==> config.mk <==
export PLATFORM = asap7
export DESIGN_NAME = fir_lpf_ntap
export DESIGN_NICKNAME = d
export VERILOG_FILES = /design/src/rtl/fir_lpf_ntap.sv
export SDC_FILE = /design/constraint.sdc
export NUM_CORES = 1
export LEC_CHECK = 0
export ABC_AREA = 1
export BUFFER_PORTS_ARGS = -buffer_cell BUFx2_ASAP7_75t_R
export CELL_PAD_IN_SITES_DETAIL_PLACEMENT = 1
export CELL_PAD_IN_SITES_GLOBAL_PLACEMENT = 1
export CORE_ASPECT_RATIO = 0.8
export CORE_MARGIN = 1
export CORE_UTILIZATION = 30
export CORNER = TC
export DETAILED_ROUTE_END_ITERATION = 8
export GPL_TIMING_DRIVEN = 1
export PLACE_DENSITY = 0.63
export SYNTH_ARGS = -nofsm -noshare
export SYNTH_HDL_FRONTEND = slang
export SYNTH_SLANG_ARGS = --single-unit
==> constraint.sdc <==
# times in ps, capacitances in fF
create_clock -name clk -period 990 [get_ports clk]
set_input_delay 49.5 -clock clk [delete_from_list [all_inputs] [get_ports clk]]
set_output_delay 49.5 -clock clk [all_outputs]
set_load 5 [all_outputs]
==> src/rtl/fir_lpf_ntap.sv <==
// fir_lpf_ntap: N-tap unsigned low-pass FIR with valid-qualified samples.
// Three-stage pipeline (tap line, products, round/saturate) with a bypass
// path that travels alongside each sample so mode changes never reorder
// or drop outputs.
// Optional macro FIR_COEF_WR_EN: adds a runtime coefficient write port;
// without it the coefficients are the constants in COEF_INIT.
module fir_lpf_ntap #(
    parameter int DATA_W = 8,
    parameter int TAPS   = 3,
    parameter int COEF_W = 8,
    parameter int SHIFT  = 8,
    parameter logic [TAPS*COEF_W-1:0] COEF_INIT = {8'd64, 8'd128, 8'd64}
) (
    input  logic                     clk,
    input  logic                     rst,
    input  logic                     clr,
    input  logic                     fir_bypass,
    input  logic                     in_valid,
    input  logic [DATA_W-1:0]        din,
`ifdef FIR_COEF_WR_EN
    input  logic                     coef_we,
    input  logic [$clog2(TAPS)-1:0]  coef_addr,
    input  logic [COEF_W-1:0]        coef_wdata,
`endif
    output logic                     out_valid,
    output logic [DATA_W-1:0]        dout
);

    localparam int PROD_W = DATA_W + COEF_W;
    localparam int ACC_W  = PROD_W + $clog2(TAPS);
    // One spare bit so the rounding constant can never carry out.
    localparam int SUM_W  = ACC_W + 1;
    localparam int RND_POS = (SHIFT > 0) ? SHIFT - 1 : 0;
    localparam logic [SUM_W-1:0] RND = (SHIFT > 0) ? (SUM_W'(1) << RND_POS) : '0;
    localparam logic [SUM_W-1:0] MAX_OUT = {{(SUM_W-DATA_W){1'b0}}, {DATA_W{1'b1}}};

    logic [DATA_W-1:0] tap  [TAPS];
    logic [COEF_W-1:0] coef [TAPS];
    logic [PROD_W-1:0] prod [TAPS];
    logic              v1, v2;
    logic              byp1, byp2;
    logic [DATA_W-1:0] raw2;
    logic [SUM_W-1:0]  sum;
    logic [SUM_W-1:0]  scaled;
    logic [DATA_W-1:0] sat;

`ifdef FIR_COEF_WR_EN
    // Coefficient bank: reset image plus runtime writes; out-of-range addresses are dropped.
    always_ff @(posedge clk or posedge rst) begin
        if (rst) begin
            for (int k = 0; k < TAPS; k++) coef[k] <= COEF_INIT[k*COEF_W +: COEF_W];
        end else if (coef_we && (int'(coef_addr) < TAPS)) begin
            coef[coef_addr] <= coef_wdata;
        end
    end
`else
    // Fixed coefficients unpacked from the parameter image.
    always_comb begin
        for (int k = 0; k < TAPS; k++) coef[k] = COEF_INIT[k*COEF_W +: COEF_W];
    end
`endif

    // S1: tap line shifts on accepted samples; clr wipes history and drops the sample.
    always_ff @(posedge clk or posedge rst) begin
        if (rst) begin
            for (int k = 0; k < TAPS; k++) tap[k] <= '0;
            v1   <= 1'b0;
            byp1 <= 1'b0;
        end else if (clr) begin
            for (int k = 0; k < TAPS; k++) tap[k] <= '0;
            v1   <= 1'b0;
            byp1 <= 1'b0;
        end else begin
            v1 <= in_valid;
            if (in_valid) begin
                tap[0] <= din;
                for (int k = 1; k < TAPS; k++) tap[k] <= tap[k-1];
                byp1 <= fir_bypass;
            end
        end
    end

    // S2: per-tap products; the raw sample rides along for the bypass path.
    always_ff @(posedge clk or posedge rst) begin
        if (rst) begin
            for (int k = 0; k < TAPS; k++) prod[k] <= '0;
            v2   <= 1'b0;
            byp2 <= 1'b0;
            raw2 <= '0;
        end else begin
            for (int k = 0; k < TAPS; k++)
                prod[k] <= {{COEF_W{1'b0}}, tap[k]} * {{DATA_W{1'b0}}, coef[k]};
            v2   <= v1 & ~clr;
            byp2 <= byp1;
            raw2 <= tap[0];
        end
    end

    // Accumulate, round to nearest (half up), normalise and clamp.
    always_comb begin
        sum = RND;
        for (int k = 0; k < TAPS; k++)
            sum = sum + {{(SUM_W-PROD_W){1'b0}}, prod[k]};
        scaled = sum >> SHIFT;
        sat    = (scaled > MAX_OUT) ? {DATA_W{1'b1}} : scaled[DATA_W-1:0];
    end

    // S3: output register; dout only moves when a sample emerges.
    always_ff @(posedge clk or posedge rst) begin
        if (rst) begin
            out_valid <= 1'b0;
            dout      <= '0;
        end else if (clr) begin
            out_valid <= 1'b0;
        end else begin
            out_valid <= v2;
            if (v2) dout <= byp2 ? raw2 : sat;
        end
    end

endmodule
[Word level (Yosys, flattened, before mapping)]
Cells that the tools add are included.
Storage, ports and cells
  bits in registers: 61
  input bits: 13
Cells by class
  add/subtract/negate cells: 3
  order comparisons: 1
  mux-type cells: 8
  bitwise logic cells: 2
  reductions and logical operators: 2
Operators with widths (number)
  24-bit two-way mux: 2
  16-bit by 14-bit adder with 17-bit output: 1
  15-bit by 15-bit adder with 16-bit output: 1
  8-bit two-way mux: 2
  8-bit by 14-bit adder with 15-bit output (first input constant): 1
  9-bit by 8-bit greater-than comparator with 1-bit output (second input constant): 1
  1-bit two-way mux: 4
  2-bit AND reduction: 1
  2-bit nonzero test: 1
  1-bit bitwise AND: 1
  1-bit inverter: 1

[Logic depth before layout (Yosys ltp)]
Gate-level depths: netlist of the first run.
  depth after elaboration: 6
  mapped depth: 12

[Least setup slack after synthesis of the first run]
Ideal clock, no wire load.
  kind: reg-to-reg
  from: reg prod[44] in the netlist's numbering
  to: reg dout[6]
  library setup time: 22.9 ps
  arrival: 369.5 ps
  slack: 597.6 ps
  stages on the path, launching flop included: 13
  buffers on the path: 0
  clock period less this slack: 392.4 ps
  cells stage by stage: DFFASRHQNx1 INVx1 FAx1 INVx1 NAND2x1 INVx1 FAx1 OR3x1 AND2x2 OAI21x1 AND2x2 NOR2x1 OAI21x1
Between the ends
  longest elaborated chain between the ends: 6
RTL lines
  start, declared: RTL line 39  | logic [PROD_W-1:0] prod [TAPS];
  start signal, assigned by index: RTL line 92  | prod[k] <= {{COEF_W{1'b0}}, tap[k]} * {{DATA_W{1'b0}}, coef[k]};
  8-bit by 14-bit adder with 15-bit output: RTL line 103  | sum = sum + {{(SUM_W-PROD_W){1'b0}}, prod[k]};
  15-bit by 15-bit adder with 16-bit output: RTL line 103
  16-bit by 14-bit adder with 17-bit output: RTL line 103
  9-bit by 8-bit greater-than comparator with 1-bit output: RTL line 105  | sat = (scaled > MAX_OUT) ? {DATA_W{1'b1}} : scaled[DATA_W-1:0];
  8-bit two-way mux: RTL line 105
  8-bit two-way mux (*): RTL line 117  | if (v2) dout <= byp2 ? raw2 : sat;
  end signal, assigned: RTL line 117
  end, declared: RTL line 26  | output logic [DATA_W-1:0] dout
Mark *: on every way between the ends. The rest lies on a longest branch, timed or not.
A chain may end at the register's enable or synchronous reset.

[Final worst setup path of the first run]
Ends and elaborated chain as after synthesis.

==> results of run 1 <==
[synth_stat cells]
| master | count | area, um^2 |
|---|---|---|
| AND2x2 | 6 | 0.5249 |
| AND2x4 | 1 | 0.1458 |
| AND3x1 | 2 | 0.1750 |
| AO21x1 | 14 | 1.225 |
| AO22x1 | 25 | 3.281 |
| AOI21x1 | 8 | 0.9331 |
| AOI22x1 | 1 | 0.1458 |
| BUFx2 | 5 | 0.3645 |
| DFFASRHQNx1 | 61 | 23.12 |
| FAx1 | 8 | 1.633 |
| INVx1 | 53 | 2.318 |
| INVx2 | 4 | 0.2333 |
| NAND2x1 | 11 | 0.9623 |
| NAND2x2 | 1 | 0.1458 |
| NAND3x1 | 1 | 0.1604 |
| NOR2x1 | 10 | 0.8748 |
| NOR2x2 | 2 | 0.2916 |
| OA211x2 | 1 | 0.1166 |
| OA21x2 | 3 | 0.3062 |
| OAI21x1 | 14 | 1.633 |
| OAI22x1 | 1 | 0.1458 |
| OR2x2 | 1 | 0.08748 |
| OR3x1 | 3 | 0.2624 |
| TIEHIx1 | 1 | 0.04374 |
| XNOR2x1 | 2 | 0.3499 |
| XNOR2x2 | 2 | 0.3208 |
| XOR2x1 | 1 | 0.1750 |
| XOR2x2 | 7 | 1.123 |
[worst register-to-register path: cells and delay by family (launching register included)]
family / cells / stage delay [ps]
buffers and inverters: 4 / 99
flip-flops: 1 / 63
adder cells (fa/ha/maj): 2 / 144
AO/OA/AOI/OAI: 2 / 30
AND/OR/NAND/NOR: 4 / 66
[worst paths after layout]
kind                                       end  cells past startpoint               start  slack (ps)
setup / recovery           dout[6]$_DFFE_PP0P_                     12  prod[44]$_DFF_PP0_         571
hold / removal                    v2$_DFF_PP0_                      3                 clr          20
setup reg to reg           dout[6]$_DFFE_PP0P_                     12  prod[44]$_DFF_PP0_         571
hold reg to reg              prod[7]$_DFF_PP0_                      1  tap[1]$_DFFE_PP0P_          45
max in group asynchronous   tap[6]$_DFFE_PP0P_                      3                 rst         905
min in group asynchronous  dout[1]$_DFFE_PP0P_                      3                 rst          31
[metal layers]
layer	vias up	global-route usage, %
M7	-	0
M6	0	0
M5	0	1.652
M4	14	2.601
M3	57	8.368
M2	1330	11.48
M1	903	-
[power by group]
group	internal [W]	switching, W
logic	0.00000987	0.0000170
clock network	0.0000276	0.0000283
registers	0.0000514	0.00000288
total	0.0000889	0.0000481
[per-stage QoR]
step	utilization (%)	hold WS (ps)
floorplan	-	44.85
global placement	35.36	49.79
detailed placement	35.36	49.70
CTS	36.67	0.9572
global route	37.21	15.75
finish	37.21	19.61
[what timing repair did]
item	4_1_cts	5_1_grt
hold endpoints to repair	0	10
hold buffers	0	10
endpoints found under the setup margin	0	0
[cell families after synthesis]
| family | Yosys count |
|---|---|
| AO/OA/AOI/OAI | 67 |
| buffers and inverters | 62 |
| flip-flops | 61 |
| AND/OR/NAND/NOR | 38 |
| XOR/XNOR | 12 |
| adder cells (fa/ha/maj) | 8 |
| other | 1 |
[final cells by class]
type                    instances  area (um^2)
fillers                       775        83.84
clock inverters                 4       0.3499
multi-input cells             125        15.02
well taps                      76        2.216
flip-flops and latches         61        23.12
repair buffers                 32        2.347
inverters                      57        2.566
tie cells                      61        2.668
clock buffers                  12        1.400
[sequential cells by signal, indices dropped and copies added (netlist names)]
name / flops
prod: 24
v2: 1
v1: 1
tap: 24
byp2: 1
dout: 8
byp1: 1
out_valid: 1
==> metrics.txt, run 1 <==
status=finished clean; TritonCTS clock tree=done; Final WS setup=570.8 ps; mapped cell area=41.10 um^2; Antenna Nets Post-Route=0; DRT M2 WL=316 um; Diodes inserted=0; syn_area_per_cell=0.1651 um^2; main combinational cell family by area after synthesis=compound AO/OA/AOI/OAI gates; worst slack at placement=570.4 ps; Max Freq=2.385 GHz; Crit Path Class=reg2reg; Yosys cell types=28; clock skew=4.927 ps; crit path time final=419.2 ps; post-CTS setup buffer count=0; setup violators final=0; CTS Sinks=61; Critical Path, Cell by Cell=INVx1 -> FAx1 -> INVx1 -> NAND2x1 -> INVx1 -> FAx1 -> INVx1 -> NAND2x1 -> OAI21x1 -> AND2x2 -> NOR2x1 -> OAI21x1; Via density=5.383; dpl cells=402; Pins Over Slew Limit=0; Worst slew margin=38.81%; Worst setup EP type=flop; NumNets Final=368; M4 WL=37 um; Seq/Total Area, Yosys=56.26%; total number of vias=2304; largest net degree at the start of global routing=62; worst hold path type=in2reg; RSZ-0062 raised after global routing=no; Slew @ Worst Pin=195.8 ps; GP Congestion=0.5058; Most Frequent Cell on Critical Path=INVx1; pwr/cell area=2758 nW/um^2; WL final=664 um; post-CTS resize count=0; TritonRoute pass-1 iters=3; Die X=15.09 um; Die H=12.47 um; adder-cell share of the synthesized area=3.973%; Tot Pwr=0.0001371 W; most frequent cells in the layout=DFFASRHQNx1 (61), TIEHIx1 (61), INVx1 (52); Synth-to-Final Area Change=20.89%; core footprint=133.5 um^2; number of H-tree levels=3; I/O pin count=22; vias in the first global route=2262; max layer used=M5; Buf+Inv Stages, Crit Path=4; Total GRT Usage=4.857%; Cells after Synth=249; Leak=28.86 nW; post-route insts no fill=428; site row count=38; worst skew pair latency=64 ps; XOR/XNOR share of the synthesized area=4.789%; Crit Path Max Fanout=3; Top Family by Delay on Critical Path=adder cells; total die area=188.1 um^2; Num CTS Buffers=9; Synth Warn #=1; 1st-iter DRT viols=43; PortBufs=21; max-cap viol count=0; crit path DAT=463 ps; Area after DPL=47.21 um^2; DR WL M3=296 um; layout cell share with drive strength beyond 1=21.88%; Starting Density=30.78%; post-synthesis compound-gate area fraction=18.94%; Overflow after GRT=0; Simple-Gate Fraction of Synth Area=8.833%; WP data required=1034 ps; final hold vios=0; routed length per instance=1.551 um; setup TNS=0 ps; #FFs+latches synth=61; critical path startpoint category=flop; Crit path largest cell delay=75 ps; fin area=49.69 um^2; DP HPWL=469.7 um; slowest stage cell, crit path=FAx1; drt drc=0; Max Root-Sink Buffers=2; Worst-path clk slew=21 ps; period utilization=42.35%; clock root buffer=BUFx4; global-route wire length before repair=1.109 mm; VDD IR max=0.6264 mV
(Power assumes the default switching activity.)
==> inputs of run 2 (changes only) <==
--- a/config.mk
+++ b/config.mk
@@ -15,7 +15,7 @@
 export CORNER = TC
 export DETAILED_ROUTE_END_ITERATION = 8
 export GPL_TIMING_DRIVEN = 1
-export PLACE_DENSITY = 0.63
+export PLACE_DENSITY = 0.65
 export SYNTH_ARGS = -nofsm -noshare
 export SYNTH_HDL_FRONTEND = slang
 export SYNTH_SLANG_ARGS = --single-unit
==> constraint.sdc (replaced) <==
# times in ps, capacitances in fF
create_clock -name clk -period 370 [get_ports clk]
set_input_delay 18.5 -clock clk [delete_from_list [all_inputs] [get_ports clk]]
set_output_delay 18.5 -clock clk [all_outputs]
set_load 5 [all_outputs]
==> run 2 against run 1 <==
Against the previous run:
- the run now ends with setup timing unresolved
- critical endpoint unchanged
- highest routed layer unchanged
- largest cell class unchanged
- critical path depth unchanged
- largest power group unchanged
- global-route usage increased by 0.24 points
- design area increased by 5.8%
==> metrics.txt, run 2 (synthesized netlist as in run 1, its figures left out) <==
Starting Density=30.78% (unchanged); Final WS setup=-0.5344 ps (was 570.8 ps); 1st-iter DRT viols=36 (was 43); RSZ-0062 raised after global routing=yes (was no); Diodes inserted=0 (unchanged); M4 WL=45 um (was 37 um); NetSw=0.0001301 W (was 0.00004812 W); largest net degree at the start of global routing=62 (unchanged); Tot Pwr=0.0003769 W (was 0.0001371 W); I/O pin count=22 (unchanged); core footprint=133.5 um^2 (unchanged); biggest regs=prod x24, tap x24, dout x8 (unchanged); DRT M2 WL=308 um (was 316 um); WL final=675 um (was 664 um); slowest stage cell, crit path=DFFASRHQNx1 (was FAx1); Most Frequent Cell on Critical Path=OAI21x1 (was INVx1); total die area=188.1 um^2 (unchanged); grt M4 use=1.972% (was 2.601%); Area after DPL=48.08 um^2 (was 47.21 um^2); Total GRT Usage=5.092% (was 4.857%); most frequent cells in the layout=DFFASRHQNx1 (61), TIEHIx1 (61), INVx1 (50) (was DFFASRHQNx1 (61), TIEHIx1 (61), INVx1 (52)); Synth-to-Final Area Change=27.85% (was 20.89%); Worst setup EP type=flop (unchanged); grt M2 use=12.29% (was 11.48%); VDD IR max=2.140 mV (was 0.6264 mV); sequential power share=38.6% (was 39.6%); PortBufs=21 (unchanged); DR WL M3=302 um (was 296 um); Num CTS Buffers=9 (unchanged); Logic pwr share=22.0% (was 19.6%); M3 GRT Util=8.885% (was 8.368%); Worst slew margin=41.66% (was 38.81%); Fill cells=785 (was 775); multi-input logic area=15.08 um^2 (was 15.02 um^2); total number of vias=2472 (was 2304); Worst-path clk slew=21 ps (about the same); Leak=33.35 nW (was 28.86 nW); critical path startpoint category=flop (unchanged); TritonRoute pass-1 iters=3 (unchanged); status=finished, violations left (was finished clean); worst hold path type=in2async (was in2reg); setup TNS=-0.5344 ps (was 0 ps); pwr/cell area=7172 nW/um^2 (was 2758 nW/um^2); worst skew pair latency=62 ps (was 64 ps); Critical Path, Cell by Cell=FAx1 -> BUFx3 -> XOR2x2 -> OAI21x1 -> INVx2 -> FAx1 -> AOI21x1 -> OAI21x1 -> OAI21x1 -> AND2x2 -> NOR2x1 -> OAI21x1 (was INVx1 -> FAx1 -> INVx1 -> NAND2x1 -> INVx1 -> FAx1 -> INVx1 -> NAND2x1 -> OAI21x1 -> AND2x2 -> NOR2x1 -> OAI21x1); number of H-tree levels=3 (unchanged); post-route insts no fill=460 (was 428); Via density=5.374 (was 5.383); switch share=34.52% (was 35.11%); WP data required=414 ps (was 1034 ps); worst hold margin=2.715 ps (was 19.61 ps); crit path time final=370.5 ps (was 419.2 ps); Overflow after GRT=0 (unchanged); Antenna Nets Post-Route=0 (unchanged); max-cap viol count=0 (unchanged); layout cell share with drive strength beyond 1=29.17% (was 21.88%); site row count=38 (unchanged); fin area=52.55 um^2 (was 49.69 um^2); Die X=15.09 um (unchanged); DP HPWL=484 um (was 469.7 um); global-route wire length before repair=1.185 mm (was 1.109 mm); TritonCTS clock tree=done (unchanged); routed length per instance=1.467 um (was 1.551 um); Pins Over Slew Limit=0 (unchanged); Max Freq=2.699 GHz (was 2.385 GHz); clock skew=3.788 ps (was 4.927 ps); setup violators final=1 (was 0); Clock Power Share=39.4% (was 40.8%); CTS Sinks=61 (unchanged); violations in the final reports=setup timing; Slew @ Worst Pin=186.7 ps (was 195.8 ps); period utilization=100.1% (was 42.35%); clock root buffer=BUFx4 (unchanged); Max Root-Sink Buffers=2 (unchanged); final hold vios=0 (unchanged); GP Congestion=0.5285 (was 0.5058); dpl cells=412 (was 402); Crit path largest cell delay=72 ps (was 75 ps); Int Pwr=0.0002467 W (was 0.00008890 W); vias in the first global route=2504 (was 2262); crit path DAT=414 ps (was 463 ps); Crit Path Class=reg2reg (unchanged); Crit Path Max Fanout=3 (unchanged); Reg area=23.12 um^2 (unchanged); NumNets Final=400 (was 368); Die H=12.47 um (unchanged); drt drc=0 (unchanged); gr busiest metal=M2 (unchanged)
-- run 2: changes by cell type in the layout (fill, tap and decap cells not counted) --
cell     delta
NAND2x1     -1
BUFx6f      +2
INVx5       +1
NAND2x2     +1
INVx1       -2
INVx4       -2
INVx3       +1
BUFx3      +20
BUFx2      +10
INVx2       +2
-- run 2: path summary, 6_finish.rpt --
path                                  endpoint  cells past startpoint                from  slack [ps]
max                        dout[6]$_DFFE_PP0P_                     12  prod[40]$_DFF_PP0_        -0.5
min reg2reg                 prod[11]$_DFF_PP0_                      1  tap[5]$_DFFE_PP0P_          45
max in group asynchronous   tap[6]$_DFFE_PP0P_                      3                 rst         317
min in group clk                  v2$_DFF_PP0_                      4                 clr           5
max reg2reg                dout[6]$_DFFE_PP0P_                     12  prod[40]$_DFF_PP0_        -0.5
min                               v2$_DFF_PP0_                      3                 rst           3
-- run 2: through the flow --
stage	util [%]	worst slack (ps)
after floorplan	-	-22.42
after global placement	36.01	-20.51
after detailed placement	36.01	-35.43
after CTS	39.20	-4.059
after global routing	39.35	-22.63
final	39.35	-0.5344
-- run 2: critical path, delay by kind of cell (launching register included) --
kind,cells,cell delay [ps]
XOR/XNOR,1,35
adder cells (fa/ha/maj),2,81
AO/OA/AOI/OAI,5,91
AND/OR/NAND/NOR,2,35
buffers and inverters,2,38
flip-flops,1,72
-- run 2: what timing repair did --
action	CTS	global route
pin swaps	11	4
resized for setup	3	2
endpoints found under the hold margin	14	0
setup endpoints to repair	5	4
setup buffers	11	1
hold buffers	20	0
gates cloned	0	0
-- run 2: power by group through the flow --
stage          clock network, W   logic, W  registers (W)
3_5_place_dp                  0  0.0000748       0.000149
2_1_floorplan                 0  0.0000578       0.000148
6_report               0.000149  0.0000830       0.000145
3_3_place_gp                  0  0.0000742       0.000149
5_1_grt                0.000159  0.0000885       0.000146
4_1_cts                0.000152  0.0000827       0.000145
-- run 2: layer usage --
metal,vias to the layer above,part of all wire (%)
M1,967,-
M2,1414,46
M3,78,45
M4,13,6.7
M5,0,2.8
M6,0,0
M7,-,0
-- run 2: cell type report --
class / count / share of cell area [%]
clock buffers: 12 / 2.664
clock inverters: 4 / 0.6659
inverters: 57 / 4.939
multi-input cells: 125 / 28.69
flip-flops and latches: 61 / 44.01
well taps: 76 / 4.218
tie cells: 61 / 5.078
repair buffers: 64 / 9.739
==> inputs of run 3 (changes only) <==
==> constraint.sdc (replaced) <==
# times in ps, capacitances in fF
create_clock -name clk -period 370 [get_ports clk]
set_input_delay 37 -clock clk [delete_from_list [all_inputs] [get_ports clk]]
set_output_delay 37 -clock clk [all_outputs]
set_load 5 [all_outputs]
==> run 3 against run 2 <==
Against the previous run:
- the run still ends with setup timing unresolved
- design area is 2.0% lower
- sequential power hardly changed
- hold slack improved by 1.9 ps
- clock power decreased by 8%
- sequential share of layout area grew 0.90 points
- combinational power decreased by 3.9%
- worst setup slack got worse by 9.0 ps
- non-clock buffer count fell by 11
- clock-buffer cell count grew 1
- die area unchanged
- register-to-register slack lost 9 ps
- critical path type unchanged
- critical endpoint unchanged
- largest power group is now registers
- highest routed layer unchanged
==> metrics.txt, run 3 (synthesized netlist as in run 1, its figures left out) <==
largest net degree at the start of global routing=33 (was 62); CP Depth=13 (was 12); final hold vios=0 (unchanged); gr busiest metal=M2 (unchanged); drt drc=0 (unchanged); Diodes inserted=0 (unchanged); Crit Path Max Fanout=2 (was 3); Pins Over Slew Limit=0 (unchanged); RSZ-0062 raised after global routing=yes (unchanged); Critical Path, Cell by Cell=INVx1 -> FAx1 -> INVx1 -> NAND2x1 -> INVx1 -> FAx1 -> BUFx3 -> INVx2 -> NAND2x1 -> OAI21x1 -> AND2x2 -> NOR2x1 -> OAI21x1 (was FAx1 -> BUFx3 -> XOR2x2 -> OAI21x1 -> INVx2 -> FAx1 -> AOI21x1 -> OAI21x1 -> OAI21x1 -> AND2x2 -> NOR2x1 -> OAI21x1); crit path from=prod[44]$_DFF_PP0_ (was prod[40]$_DFF_PP0_); Antenna Nets Post-Route=0 (unchanged); WP data required=412 ps (was 414 ps); crit path time final=379.5 ps (was 370.5 ps); Final WS setup=-9.544 ps (was -0.5344 ps); Die H=12.47 um (unchanged); crit path capture=dout[6]$_DFFE_PP0P_ (unchanged); Buf+Inv Stages, Crit Path=5 (was 2); layout cell share with drive strength beyond 1=27.08% (was 29.17%); M3 GRT Util=8.651% (was 8.885%); Crit path largest cell delay=65 ps (was 72 ps); number of H-tree levels=3 (unchanged); Worst setup EP type=flop (unchanged); biggest regs=prod x24, tap x24, dout x8 (unchanged); Most Frequent Cell on Critical Path=INVx1 (was OAI21x1); Slew @ Worst Pin=147.6 ps (was 186.7 ps); 1st-iter DRT viols=63 (was 36); fin area=51.50 um^2 (was 52.55 um^2); Synth-to-Final Area Change=25.29% (was 27.85%); most frequent cells in the layout=DFFASRHQNx1 (61), TIEHIx1 (61), INVx1 (50) (unchanged); worst skew pair latency=62 ps (about the same); total die area=188.1 um^2 (unchanged); R2R cell count=13 (was 12); global-route wire length before repair=1.124 mm (was 1.185 mm); core footprint=133.5 um^2 (unchanged); Max Root-Sink Buffers=2 (unchanged); DP HPWL=475.6 um (was 484 um); slowest stage cell, crit path=DFFASRHQNx1 (unchanged); routed length per instance=1.472 um (was 1.467 um); I/O pin count=22 (unchanged); Via density=5.439 (was 5.374); clock skew=4.713 ps (was 3.788 ps); PortBufs=21 (unchanged); Critical R2R Capture=dout[6]$_DFFE_PP0P_ (unchanged); clock root buffer=BUFx4 (unchanged); GP Congestion=0.5331 (was 0.5285); Tot Pwr=0.0003617 W (was 0.0003769 W); Overflow after GRT=0 (unchanged); Top Family by Delay on Critical Path=adder cells (was compound AO/OA/AOI/OAI gates); period utilization=102.6% (was 100.1%); R2R setup slack=-10 ps (was -0.5 ps); Worst slew margin=53.86% (was 41.66%); setup violators final=1 (unchanged); worst hold path type=in2async (unchanged); Max Freq=2.635 GHz (was 2.699 GHz); site row count=38 (unchanged); reg2reg start=prod[44]$_DFF_PP0_ (was prod[40]$_DFF_PP0_); Area after DPL=48.23 um^2 (was 48.08 um^2); Total GRT Usage=4.792% (was 5.092%); VDD IR max=1.511 mV (was 2.140 mV); violations in the final reports=setup timing (unchanged); TritonCTS clock tree=done (unchanged); Die X=15.09 um (unchanged); Worst-path clk slew=21 ps (about the same); TritonRoute pass-1 iters=3 (unchanged); pwr/cell area=7023 nW/um^2 (was 7172 nW/um^2); WL final=661 um (was 675 um); Crit Path Class=reg2reg (unchanged); CTS Sinks=61 (unchanged); Fill cells=781 (was 785); Starting Density=30.78% (unchanged); crit path DAT=421 ps (was 414 ps); grt M2 use=11.54% (was 12.29%); max-cap viol count=0 (unchanged); NumNets Final=389 (was 400); grt M4 use=1.930% (was 1.972%); critical path startpoint category=flop (unchanged); status=finished, violations left (unchanged); Leak=32.10 nW (was 33.35 nW); total number of vias=2442 (was 2472); Num CTS Buffers=9 (unchanged); vias in the first global route=2431 (was 2504)
## run 3: cell type report
class | count | area, um^2 | area share, %
Sequential cell | 61 | 23.12 | 44.90
Timing Repair Buffer | 53 | 4.243 | 8.239
Inverter | 57 | 2.595 | 5.040
Tap cell | 76 | 2.216 | 4.304
Clock buffer | 13 | 1.341 | 2.605
Multi-Input combinational cell | 125 | 15.08 | 29.28
Tie cell | 61 | 2.668 | 5.181
Clock inverter | 3 | 0.2333 | 0.4530
## run 3: how the worst min path moves through the flow
stage / slack, ps / cells past startpoint / endpoint / from
2_1_floorplan: 32 / 1 / v2$_DFF_PP0_ / clr
6_report: 5 / 2 / prod[38]$_DFF_PP0_ / rst
4_1_cts: 7 / 2 / prod[38]$_DFF_PP0_ / rst
5_1_grt: 6 / 3 / tap[20]$_DFFE_PP0P_ / din[4]
3_3_place_gp: 50 / 1 / prod[9]$_DFF_PP0_ / tap[3]$_DFFE_PP0P_
3_5_place_dp: 50 / 1 / prod[10]$_DFF_PP0_ / tap[4]$_DFFE_PP0P_
## run 3: timing repair
action	CTS	global route
setup buffers	5	6
endpoints found under the setup margin	5	4
endpoints found under the hold margin	10	0
pin swaps	5	11
hold buffers	10	0
resized for setup	1	2
## run 3: stage by stage
stage | hold WS (ps) | worst slack [ps] | std cells | util, % | TNS [ps]
after global placement | 49.64 | -21.02 | 413 | 36.12 | -72.48
after detailed placement | 49.52 | -30.30 | 413 | 36.12 | -119.3
final | 4.601 | -9.544 | 449 | 38.57 | -9.544
after floorplan | 32.35 | -22.42 | 309 | - | -22.42
after global routing | 6.004 | -30.23 | 449 | 38.57 | -66.17
after CTS | 6.520 | -12.18 | 444 | 38.19 | -13.03
## run 3: routing by layer
layer  wire, um  share of wire [%]
M3          295                 45
M7            0                  0
M5           12                1.8
M2          306                 46
M6            0                  0
M4           47                7.1
## run 3: where the power goes
| part | leakage, nW | internal (W) | switching [W] |
|---|---|---|---|
| logic | 21.1 | 0.0000325 | 0.0000472 |
| clock network | 1.84 | 0.0000661 | 0.0000705 |
| registers | 9.15 | 0.000138 | 0.00000776 |
